$ cat src/rtl/display_scan.sv
`default_nettype none
// ============================================================================
// Module   : display_scan
// Purpose  : Snapshots six BCD time digits (HH:MM:SS) once per frame. It then
//            time-multiplexes them onto a shared 7-segment bus with one-hot
//            digit enables. Each digit slot starts with a blanking gap to
//            suppress ghosting, and an optional dark leading hour-tens zero
//            is supported. All outputs are registered and can drive pins
//            directly.
// Revision : 1.0 - initial release
// ============================================================================
module display_scan #(
  parameter int REFRESH_DIV  = 1000,  // clk cycles per digit slot (2..65535)
  parameter int BLANK_CYCLES = 16     // dark cycles at slot start (1..REFRESH_DIV-1)
) (
  input  logic        clk,
  input  logic        res,
  input  logic        ena,
  input  logic [23:0] digits_in,
  input  logic [5:0]  dp_in,
  input  logic        lz_blank,
  output logic [6:0]  seg,
  output logic        dp,
  output logic [5:0]  dig_sel,
  output logic        frame_start
);

  // --------------------------------------------------------------------------
  // Constants
  // --------------------------------------------------------------------------
  localparam logic [15:0] C_PCNT_LAST = 16'(REFRESH_DIV - 1);
  localparam logic [15:0] C_BLANK     = 16'(BLANK_CYCLES);
  localparam logic [2:0]  C_SLOT_LAST = 3'd5;
  localparam logic [2:0]  C_SLOT_HRT  = 3'd5;   // hour-tens digit position
  localparam logic [6:0]  C_SEG_DASH  = 7'h40;

  // --------------------------------------------------------------------------
  // State
  // --------------------------------------------------------------------------
  logic [15:0] pcnt;          // position inside the current digit slot
  logic [2:0]  slot;          // digit currently being scanned, 0..5
  logic [23:0] shadow_dig;    // frame-stable copy of digits_in
  logic [5:0]  shadow_dp;     // frame-stable copy of dp_in

  // --------------------------------------------------------------------------
  // Combinational helpers
  // --------------------------------------------------------------------------
  logic        pcnt_wrap;     // last cycle of a slot
  logic        snap;          // snapshot edge: start of frame while enabled
  logic        show;          // slot is past its blanking gap
  logic [3:0]  cur_nib;       // shadow nibble of the current slot
  logic        cur_dp;        // shadow decimal point of the current slot
  logic [6:0]  seg_dec;       // decoded segments of cur_nib
  logic        lz_kill;       // suppress a leading hour-tens zero
  logic [5:0]  sel_dec;       // one-hot enable for the current slot

  assign pcnt_wrap = (pcnt == C_PCNT_LAST);
  assign snap      = ena && (slot == 3'd0) && (pcnt == 16'd0);
  assign show      = ena && (pcnt >= C_BLANK);
  assign lz_kill   = lz_blank && (slot == C_SLOT_HRT) && (cur_nib == 4'd0);

  // Select the shadow nibble and decimal point that belong to the current slot.
  always_comb begin
    cur_nib = 4'd0;
    cur_dp  = 1'b0;
    sel_dec = 6'b000000;
    case (slot)
      3'd0: begin cur_nib = shadow_dig[3:0];   cur_dp = shadow_dp[0]; sel_dec = 6'b000001; end
      3'd1: begin cur_nib = shadow_dig[7:4];   cur_dp = shadow_dp[1]; sel_dec = 6'b000010; end
      3'd2: begin cur_nib = shadow_dig[11:8];  cur_dp = shadow_dp[2]; sel_dec = 6'b000100; end
      3'd3: begin cur_nib = shadow_dig[15:12]; cur_dp = shadow_dp[3]; sel_dec = 6'b001000; end
      3'd4: begin cur_nib = shadow_dig[19:16]; cur_dp = shadow_dp[4]; sel_dec = 6'b010000; end
      3'd5: begin cur_nib = shadow_dig[23:20]; cur_dp = shadow_dp[5]; sel_dec = 6'b100000; end
      default: begin
        cur_nib = 4'd0;
        cur_dp  = 1'b0;
        sel_dec = 6'b000000;
      end
    endcase
  end

  // BCD to 7-segment decode; non-BCD codes show a dash so bad data is visible.
  always_comb begin
    seg_dec = C_SEG_DASH;
    case (cur_nib)
      4'd0:    seg_dec = 7'h3F;
      4'd1:    seg_dec = 7'h06;
      4'd2:    seg_dec = 7'h5B;
      4'd3:    seg_dec = 7'h4F;
      4'd4:    seg_dec = 7'h66;
      4'd5:    seg_dec = 7'h6D;
      4'd6:    seg_dec = 7'h7D;
      4'd7:    seg_dec = 7'h07;
      4'd8:    seg_dec = 7'h7F;
      4'd9:    seg_dec = 7'h6F;
      default: seg_dec = C_SEG_DASH;
    endcase
  end

  // Prescaler and slot counter; both freeze while scanning is disabled.
  always_ff @(posedge clk or negedge res) begin
    if (!res) begin
      pcnt <= 16'd0;
      slot <= 3'd0;
    end else if (ena) begin
      if (pcnt_wrap) begin
        pcnt <= 16'd0;
        slot <= (slot == C_SLOT_LAST) ? 3'd0 : slot + 3'd1;
      end else begin
        pcnt <= pcnt + 16'd1;
      end
    end
  end

  // Capture the digits at the frame start. This edge always lies inside a
  // blanking gap, so a visible frame never mixes old and new digits.
  always_ff @(posedge clk or negedge res) begin
    if (!res) begin
      shadow_dig <= 24'd0;
      shadow_dp  <= 6'd0;
    end else if (snap) begin
      shadow_dig <= digits_in;
      shadow_dp  <= dp_in;
    end
  end

  // Register all pin outputs from the present counter and shadow state.
  always_ff @(posedge clk or negedge res) begin
    if (!res) begin
      seg         <= 7'd0;
      dp          <= 1'b0;
      dig_sel     <= 6'd0;
      frame_start <= 1'b0;
    end else begin
      frame_start <= snap;
      if (show) begin
        dig_sel <= sel_dec;
        seg     <= lz_kill ? 7'd0 : seg_dec;
        dp      <= cur_dp;
      end else begin
        dig_sel <= 6'd0;
        seg     <= 7'd0;
        dp      <= 1'b0;
      end
    end
  end

endmodule
`default_nettype wire

$ cat config.mk
export PLATFORM = asap7
export DESIGN_NAME = display_scan
export DESIGN_NICKNAME = d
export VERILOG_FILES = /design/src/rtl/display_scan.sv
export SDC_FILE = /design/constraint.sdc
export NUM_CORES = 1
export LEC_CHECK = 0
export BUFFER_PORTS_ARGS = -buffer_cell BUFx4_ASAP7_75t_R
export CAP_MARGIN = 20
export CORE_ASPECT_RATIO = 0.7
export CORE_MARGIN = 1.5
export CORE_UTILIZATION = 35
export CORNER = BC
export CTS_CLUSTER_SIZE = 12
export DETAILED_ROUTE_END_ITERATION = 8
export PLACE_DENSITY_LB_ADDON = 0.1
export RECOVER_POWER = 100
export SLEW_MARGIN = 10
export SYNTH_ARGS = -nofsm -noshare
export SYNTH_HDL_FRONTEND = slang
export SYNTH_SLANG_ARGS = --single-unit
$ cat constraint.sdc
# times in ps, capacitances in fF
create_clock -name clk -period 270 [get_ports clk]
set_clock_uncertainty 5 [all_clocks]
set_input_delay 54 -clock clk [delete_from_list [all_inputs] [get_ports clk]]
set_output_delay 54 -clock clk [all_outputs]
set_load 5 [all_outputs]
==> results of run 1 <==
==> registers in the layout (all words and copies together), names as in the netlist <==
register,flops
dp,1
frame_start,1
pcnt,16
shadow_dp,6
seg,7
dig_sel,6
slot,3
shadow_dig,24
==> Yosys cell counts (5+ instances only) <==
cell type	count	area, um^2
XOR2x2	7	1.123
OR3x1	16	1.400
OA21x2	8	0.8165
BUFx2	7	0.5103
AND4x1	5	0.5103
OAI21x1	6	0.6998
AND2x2	11	0.9623
NAND2x1	16	1.400
DFFASRHQNx1	64	24.26
INVx1	35	1.531
AND3x1	12	1.050
OA211x2	5	0.5832
AO21x1	35	3.062
NOR2x1	34	2.974
==> through the flow <==
step / hold slack (ps) / worst slack (ps) / util [%] / instance area [um^2] / power (mW)
after detailed placement: 34.27 / 15.95 / 43.28 / 55.87 / 0.5630
after global placement: 34.71 / 17.77 / 43.28 / 55.87 / 0.5635
after global routing: 16.27 / 8.449 / 44.52 / 57.47 / 0.8773
final: 18.68 / 16.54 / 44.52 / 57.47 / 0.8495
after floorplan: 32.10 / 32.74 / - / 48.84 / 0.5126
after CTS: 17.59 / 23.86 / 44.73 / 57.75 / 0.8573
==> cell families (layout without fill, tap and decap cells) <==
kind of cell	Yosys count	after routing	share of synthesized area (%)
AOI/OAI and AO/OA	64	64	14.52
xor gates and xnor gates	12	12	4.208
and+or+nand+nor	112	112	22.65
DFF	64	64	52.64
other	1	64	0.09491
buffers and inverters	49	112	5.884
==> layer usage <==
layer | part of all wire [%] | wire [um] | track usage [%] | vias to the layer above
M1 | - | - | - | 1184
M2 | 48 | 429 | 13.91 | 1632
M3 | 41 | 369 | 8.879 | 120
M4 | 7.6 | 69 | 2.398 | 29
M5 | 3.9 | 35 | 1.873 | 0
M6 | 0 | 0 | 0 | 0
M7 | 0 | 0 | 0 | -
==> power groups by stage <==
stage               Combinational [mW]  Sequential, mW  Clock, mW
finish                           0.184           0.369      0.296
global route                     0.193           0.371      0.313
CTS                              0.187           0.369      0.301
detailed placement               0.186           0.377          0
global placement                 0.187           0.377          0
floorplan                        0.140           0.372          0
==> path summary, 6_finish.rpt <==
path	startpoint	endpoint	slack, ps	depth (start not counted)
min reg2reg	pcnt[15]	pcnt[15]	35	1
max in group asynchronous	res	shadow_dig[18]	173	1
max	slot[0]	seg[3]	17	7
min in group asynchronous	res	shadow_dig[10]	46	1
min	digits_in[19]	shadow_dig[19]	19	2
max reg2reg	slot[0]	seg[3]	17	7
==> area by class of cell <==
| type | count | share of cell area, % |
|---|---|---|
| timing repair buffer | 60 | 10.25 |
| tap | 70 | 3.551 |
| inverter | 37 | 2.917 |
| clock buffer | 12 | 2.816 |
| clock inverter | 3 | 0.4566 |
| multi-input combinational | 188 | 32.93 |
| tie | 64 | 4.871 |
| sequential | 64 | 42.21 |
==> impl_metrics.toml, run 1 <==
[critical_path]
cp.arrival_ps = 281
crit_family = "simple AND/OR/NAND/NOR gates"
cp.required_ps = 297
critPathMaxFanout = 11
cp_num_buf_inv = 1
startpoint_type = "flip-flop"
slowest_delay_ps = 54
cp_slowest_cell = "DFFASRHQNx1"
crit_type = "reg2reg"
worst_setup_path_end_kind = "flip-flop"
path_cells = "BUFx2, OR3x1, OA211x2, OA211x2, NAND2x1, OR3x1, AND5x1"

[sta]
setup_viol = 0
max_slew_margin_pct = 32.64
hold_viol_final = 0
min_period_ps = 253.5
fin_setup_tns_ps = 0
tightest_slew_ps = 215.5
finalCritPeriodShare_pct = 93.87
max_freq_mhz = 3945
rsz0062_at_grt = "no"
drv_slew = 0

[global_routing]
grt_pass1_wl_mm = 1.473
grt_overflow = 0
grt_max_degree = 65
grt_use_total_pct = 5.446
grt_pass1_vias = 2775

[power_and_ir_drop]
p_clk_share_pct = 34.9
p_switching_mw = 0.2558
internal_power_mw = 0.5936
p_per_area_mw_per_mm2 = 14780
p_leak_nw = 29.60
p_seq_share_pct = 43.5
ir_drop_uv = 3716
combPwrFrac_pct = 21.7
swShare_pct = 30.11

[routing]
vias = 2965
drtIter0Drc = 56
dr.pass1.iters = 4
wire_per_inst_um = 1.813
route.detailed.drc = 0
antenna_left = 0
vias_per_cell = 5.954
postRouteWirelength_um = 903

[status]
status = "complete, no violations"

[die]
dieWidth_um = 16.72
fp.coreArea_um2 = 129.1
die_area_um2 = 210.6
start_util_pct = 35.70
die_h_um = 12.60
ios = 49
rows = 35

[finish]
drive_gt1_share_pct = 27.80
multi_input_area_um2 = 18.92
seq_area_um2 = 24.26
n_antenna_cell = 0
mostFrequentLayoutCells = "DFFASRHQNx1 (64), TIEHIx1 (64), BUFx4 (56), INVx1 (35), AO21x1 (35)"
fillers = 686
fin_cells = 498
fin_nets = 458
area_growth_pct = 24.71

[logic_synthesis]
yosys.cell_types.count = 40
syn_avg_cell_area_um2 = 0.1526
ys_async_sr_fraction_pct = 100.0
synth_flop_cell = "DFFASRHQNx1"
ys_seq_area_share_pct = 52.64
ys_ff_latch = 64
syn_inst = 302
synth-warning-count = 1
syn_area_um2 = 46.09

[clock_network]
ctsRootBufferMaster = "BUFx4"
cts.sinks = 64
cts_setup_buffers = 0
tritoncts = "built"
worstSkewPairLatency_ps = 47
cts_hold_buf = 0
cts_htree_levels = 3
cts_buffer_depth = 2
ctsResizeCount = 0
numCtsBuffers = 9
clk_pin_slew_worst_paths_ps = 17

[hold_path]
hp-class = "in2reg"

[placed_design]
dp.cells = 483
io_buffer_count = 48
gp_congestion = 0.5222
dp_hpwl_um = 663.3

[run]
cap_violations = 0
Power figures use the tool's default switching activity.
==> run 2: changes to the inputs <==
SETUP_SLACK_MARGIN = 20.0   (was unset)
==> run 2 against run 1 <==
Final cell count grew 0.20%. Combinational power is essentially flat. Clock-buffer cell count is the same. Critical endpoint unchanged. Largest cell class unchanged. Highest routed layer unchanged.
==> impl_metrics.toml, run 2 (synthesis gave the netlist of run 1 again) <==
[hold_path]
hp-class = "in2reg"

[critical_path]
critPathMaxFanout = 11
cp.arrival_ps = 280
r2r_cells = 7
cp-endpoint = "seg[3]"
cp.required_ps = 297
setup.worst_path.start = "slot[0]"
startpoint_type = "flip-flop"
r2r_slack_ps = 17
reg2reg_from = "slot[0]"
worst_setup_path_end_kind = "flip-flop"
rr_endpoint = "seg[3]"
crit_type = "reg2reg"

[global_routing]
grt_pass1_wl_mm = 1.473
grt_max_degree = 65
grt_use_total_pct = 5.446
grt_pass1_vias = 2775
grt_overflow = 0

[sta]
max_freq_mhz = 3948
rsz0062_at_grt = "no"
fin_setup_tns_ps = 0
setup_viol = 0
drv_slew = 0
finalCritPeriodShare_pct = 93.82
max_slew_margin_pct = 33.12
tightest_slew_ps = 214.0
setup_ws_ps = 16.70
min_period_ps = 253.3
hold_viol_final = 0

[finish]
largest-register = "shadow_dig"
final_core_util_pct = 44.63
fin_cells = 499
mostFrequentLayoutCells = "DFFASRHQNx1 (64), TIEHIx1 (64), BUFx4 (56), INVx1 (35), AO21x1 (35)"
drive_gt1_share_pct = 28.67
reg.largest.list = "shadow_dig (24), pcnt (16), seg (7)"
area_growth_pct = 25.02
fin_nets = 459
n_antenna_cell = 0
largest_register_ffs = 24

[die]
start_util_pct = 35.70
die_h_um = 12.60
ios = 49
die_area_um2 = 210.6
fp.coreArea_um2 = 129.1
rows = 35
dieWidth_um = 16.72

[placed_design]
gp_congestion = 0.5222
dp.cells = 483
dp_hpwl_um = 663.3
dp_slack_ps = 15.95
io_buffer_count = 48

[routing]
drtIter0Drc = 66
antenna_left = 0
dr.pass1.iters = 4
vias_per_cell = 5.952
vias = 2970
route.detailed.drc = 0
wire_per_inst_um = 1.812
m2_length_um = 429
m3WireLength_um = 372
postRouteWirelength_um = 904
top_layer = "M5"
routed-wl-m4_um = 67

[clock_network]
worstSkewPairLatency_ps = 46
cts_buffer_depth = 2
numCtsBuffers = 9
cts_hold_buf = 0
clk_pin_slew_worst_paths_ps = 17
cts_htree_levels = 3
cts.sinks = 64
ctsRootBufferMaster = "BUFx4"
tritoncts = "built"

[run]
cap_violations = 0

[status]
status = "complete, no violations"

[power_and_ir_drop]
ir_drop_uv = 3718
p_leak_nw = 29.60
p_per_area_mw_per_mm2 = 14780
-- run 2: how the worst min path moves through the flow --
stage / startpoint / to / slack, ps / depth (start not counted)
3_5_place_dp: pcnt[15] / pcnt[15] / 34 / 1
5_1_grt: digits_in[1] / shadow_dig[1] / 16 / 2
2_1_floorplan: res / dig_sel[0] / 32 / 0
6_report: digits_in[19] / shadow_dig[19] / 19 / 2
4_1_cts: dp_in[2] / shadow_dp[2] / 18 / 2
3_3_place_gp: pcnt[15] / pcnt[15] / 35 / 1
-- run 2: through the flow --
stage	power [mW]	hold slack [ps]	cell area (um^2)
final	0.8515	18.77	57.62
after global routing	0.8790	16.27	57.62
after CTS	0.8573	17.59	57.75
after detailed placement	0.5630	34.27	55.87
after global placement	0.5635	34.71	55.87
after floorplan	0.5126	32.10	48.84
-- run 2: layer usage --
layer | up-vias | global-route usage, %
M7 | - | 0
M6 | 0 | 0
M5 | 0 | 1.873
M4 | 29 | 2.398
M3 | 115 | 8.879
M2 | 1641 | 13.91
M1 | 1185 | -
-- run 2: timing repair --
action,4_1_cts,5_1_grt
setup endpoints to repair,0,4
setup buffers,0,1
gates resized for setup,0,4
-- run 2: area by class of cell --
type                       instances  area (um^2)
timing repair buffer              61        5.876
clock inverter                     3       0.2624
multi-input combinational        188        19.09
inverter                          37        1.677
tap                               70        2.041
sequential                        64        24.26
clock buffer                      12        1.618
tie                               64        2.799
fill                             686        71.49
-- run 2: report_power, final --
part / switching, mW / internal, mW
Sequential: 0.0374 / 0.332
Clock: 0.136 / 0.161
Combinational: 0.0836 / 0.102
Total: 0.257 / 0.595
-- run 2: worst max-delay path, stage by stage (launching register included) --
cell,delay [ps]
DFFASRHQNx1,54
BUFx2,32
OR3x1,23
OA211x2,25
OA211x2,30
NAND2x1,24
OR3x1,17
AND5x1,29
==> run 3: changes to the inputs <==
BUFFER_PORTS_ARGS = unset   (was -buffer_cell BUFx4_ASAP7_75t_R)
DONT_BUFFER_PORTS = 1   (was unset)
PLACE_DENSITY = 0.55   (was unset)
PLACE_DENSITY_LB_ADDON = unset   (was 0.1)
==> run 3 against run 2 <==
Die area unchanged. Sequential cell count unchanged. Clock-buffer cell count unchanged. Utilization down 2.9 points. Hold slack worse by 16 ps. Final cell count down 6.4%. Maximum frequency up 0.70%. Power down 4.4%. Critical path type unchanged. Largest cell class unchanged. Highest routed layer unchanged.
==> impl_metrics.toml, run 3 (synthesis gave the netlist of run 1 again) <==
[status]
status = "complete, no violations"

[clock_network]
numCtsBuffers = 9
clk_pin_slew_worst_paths_ps = 16
cts_htree_levels = 3
cts.sinks = 64
ctsRootBufferMaster = "BUFx4"
cts_buffer_depth = 2
tritoncts = "built"
worstSkewPairLatency_ps = 46

[sta]
setup_viol = 0
rsz0062_at_grt = "no"
max_slew_margin_pct = 22.49
finalCritPeriodShare_pct = 93.16
drv_slew = 0
tightest_slew_ps = 248.0
max_freq_mhz = 3976
hold_viol_final = 0
fin_setup_tns_ps = 0
min_period_ps = 251.5

[finish]
fin_cells = 467
reg.largest.list = "shadow_dig (24), pcnt (16), seg (7)"
fin_nets = 426
design_area_um2 = 53.93
mostFrequentLayoutCells = "DFFASRHQNx1 (64), TIEHIx1 (64), INVx1 (35), AO21x1 (35), NOR2x1 (34)"
drive_gt1_share_pct = 22.92
multi_input_area_um2 = 19.09
largest-register = "shadow_dig"
fillers = 676
area_growth_pct = 17.02
largest_register_ffs = 24
seq_area_um2 = 24.26
n_antenna_cell = 0

[power_and_ir_drop]
combPwrFrac_pct = 20.9
p_seq_share_pct = 45.1
p_leak_nw = 26.49
ir_drop_uv = 4359
p_per_area_mw_per_mm2 = 15090
swShare_pct = 31.27
p_switching_mw = 0.2545
p_clk_share_pct = 34.0
internal_power_mw = 0.5592

[global_routing]
grt_pass1_vias = 2599
grt_overflow = 0
grt_max_degree = 65
grt_pass1_wl_mm = 1.366
grt_use_total_pct = 5.124

[routing]
vias_per_cell = 6.325
antenna_left = 0
wire_per_inst_um = 1.863
drtIter0Drc = 110
dr.pass1.iters = 3
vias = 2954
postRouteWirelength_um = 870
routed-wl-m4_um = 83
m2_length_um = 392
m3WireLength_um = 355
route.detailed.drc = 0

[hold_path]
hp-class = "in2reg"
whs_path_depth = 1

[placed_design]
io_buffer_count = 0
dp.cells = 432
dpl_cell_area_um2 = 50.77
gp_congestion = 0.5542
dp_hpwl_um = 639.6

[critical_path]
rr_endpoint = "seg[3]"
cp-endpoint = "seg[3]"
setup.worst_path.start = "slot[0]"
crit_type = "reg2reg"
cp_slowest_cell = "DFFASRHQNx1"
r2r_slack_ps = 18
path_cells = "BUFx2, INVx4, OR3x1, OA211x2, OA211x2, NAND2x1, OR3x1, AND5x1"
r2r_cells = 8
cp_num_buf_inv = 2
worst_setup_path_end_kind = "flip-flop"
cp.required_ps = 299
crit_family = "simple AND/OR/NAND/NOR gates"
reg2reg_from = "slot[0]"
critPathMaxFanout = 8
slowest_delay_ps = 46
startpoint_type = "flip-flop"
worst-path-stages = 8
cp.arrival_ps = 281

[run]
cap_violations = 0

[die]
die_area_um2 = 210.6
rows = 35
ios = 49
dieWidth_um = 16.72
die_h_um = 12.60
fp.coreArea_um2 = 129.1
start_util_pct = 35.70
## run 3: worst min-delay path by stage
stage,start,endpoint,slack [ps]
final,digits_in[2],shadow_dig[2],2
after global routing,digits_in[22],shadow_dig[22],0.09
after floorplan,res,dig_sel[0],32
after detailed placement,pcnt[15],pcnt[15],35
after global placement,pcnt[15],pcnt[15],35
after CTS,digits_in[11],shadow_dig[11],0.1
## run 3: final cells by class
cell class                 count  area share [%]
inverter                      37           3.109
clock inverter                 4          0.5677
timing repair buffer          28           4.271
multi-input combinational    188           35.39
tie                           64           5.191
tap                           70           3.785
clock buffer                  12           2.703
sequential                    64           44.99
## run 3: power by group through the flow
| stage | Clock, mW | Sequential, mW | Combinational (mW) |
|---|---|---|---|
| global route | 0.291 | 0.368 | 0.178 |
| finish | 0.277 | 0.367 | 0.170 |
| CTS | 0.284 | 0.367 | 0.167 |
| global placement | 0 | 0.373 | 0.155 |
| floorplan | 0 | 0.372 | 0.140 |
| detailed placement | 0 | 0.373 | 0.156 |
## run 3: metrics by stage
step	hold slack (ps)	util, %	worst slack, ps	power [mW]
final	2.443	41.77	18.47	0.8137
after global routing	0.09379	41.77	12.83	0.8374
after CTS	0.1458	41.12	26.14	0.8174
after detailed placement	35.23	39.32	23.90	0.5297
after global placement	35.17	39.32	25.03	0.5280
after floorplan	32.10	-	32.74	0.5126
## run 3: repair_timing
action                     in CTS  in global routing
hold buffers                    2                 10
setup buffers                   4                  3
resized for setup               0                  1
setup endpoints to repair       1                  3
hold endpoints to repair       66                 10
gates cloned                    0                  0
## run 3: layer usage
metal / vias up / part of all wire [%] / GRT usage [%]
M7: - / 0 / 0
M6: 0 / 0 / 0
M5: 0 / 4.4 / 1.854
M4: 33 / 9.5 / 2.988
M3: 144 / 41 / 8.199
M2: 1658 / 45 / 12.52
M1: 1119 / - / -
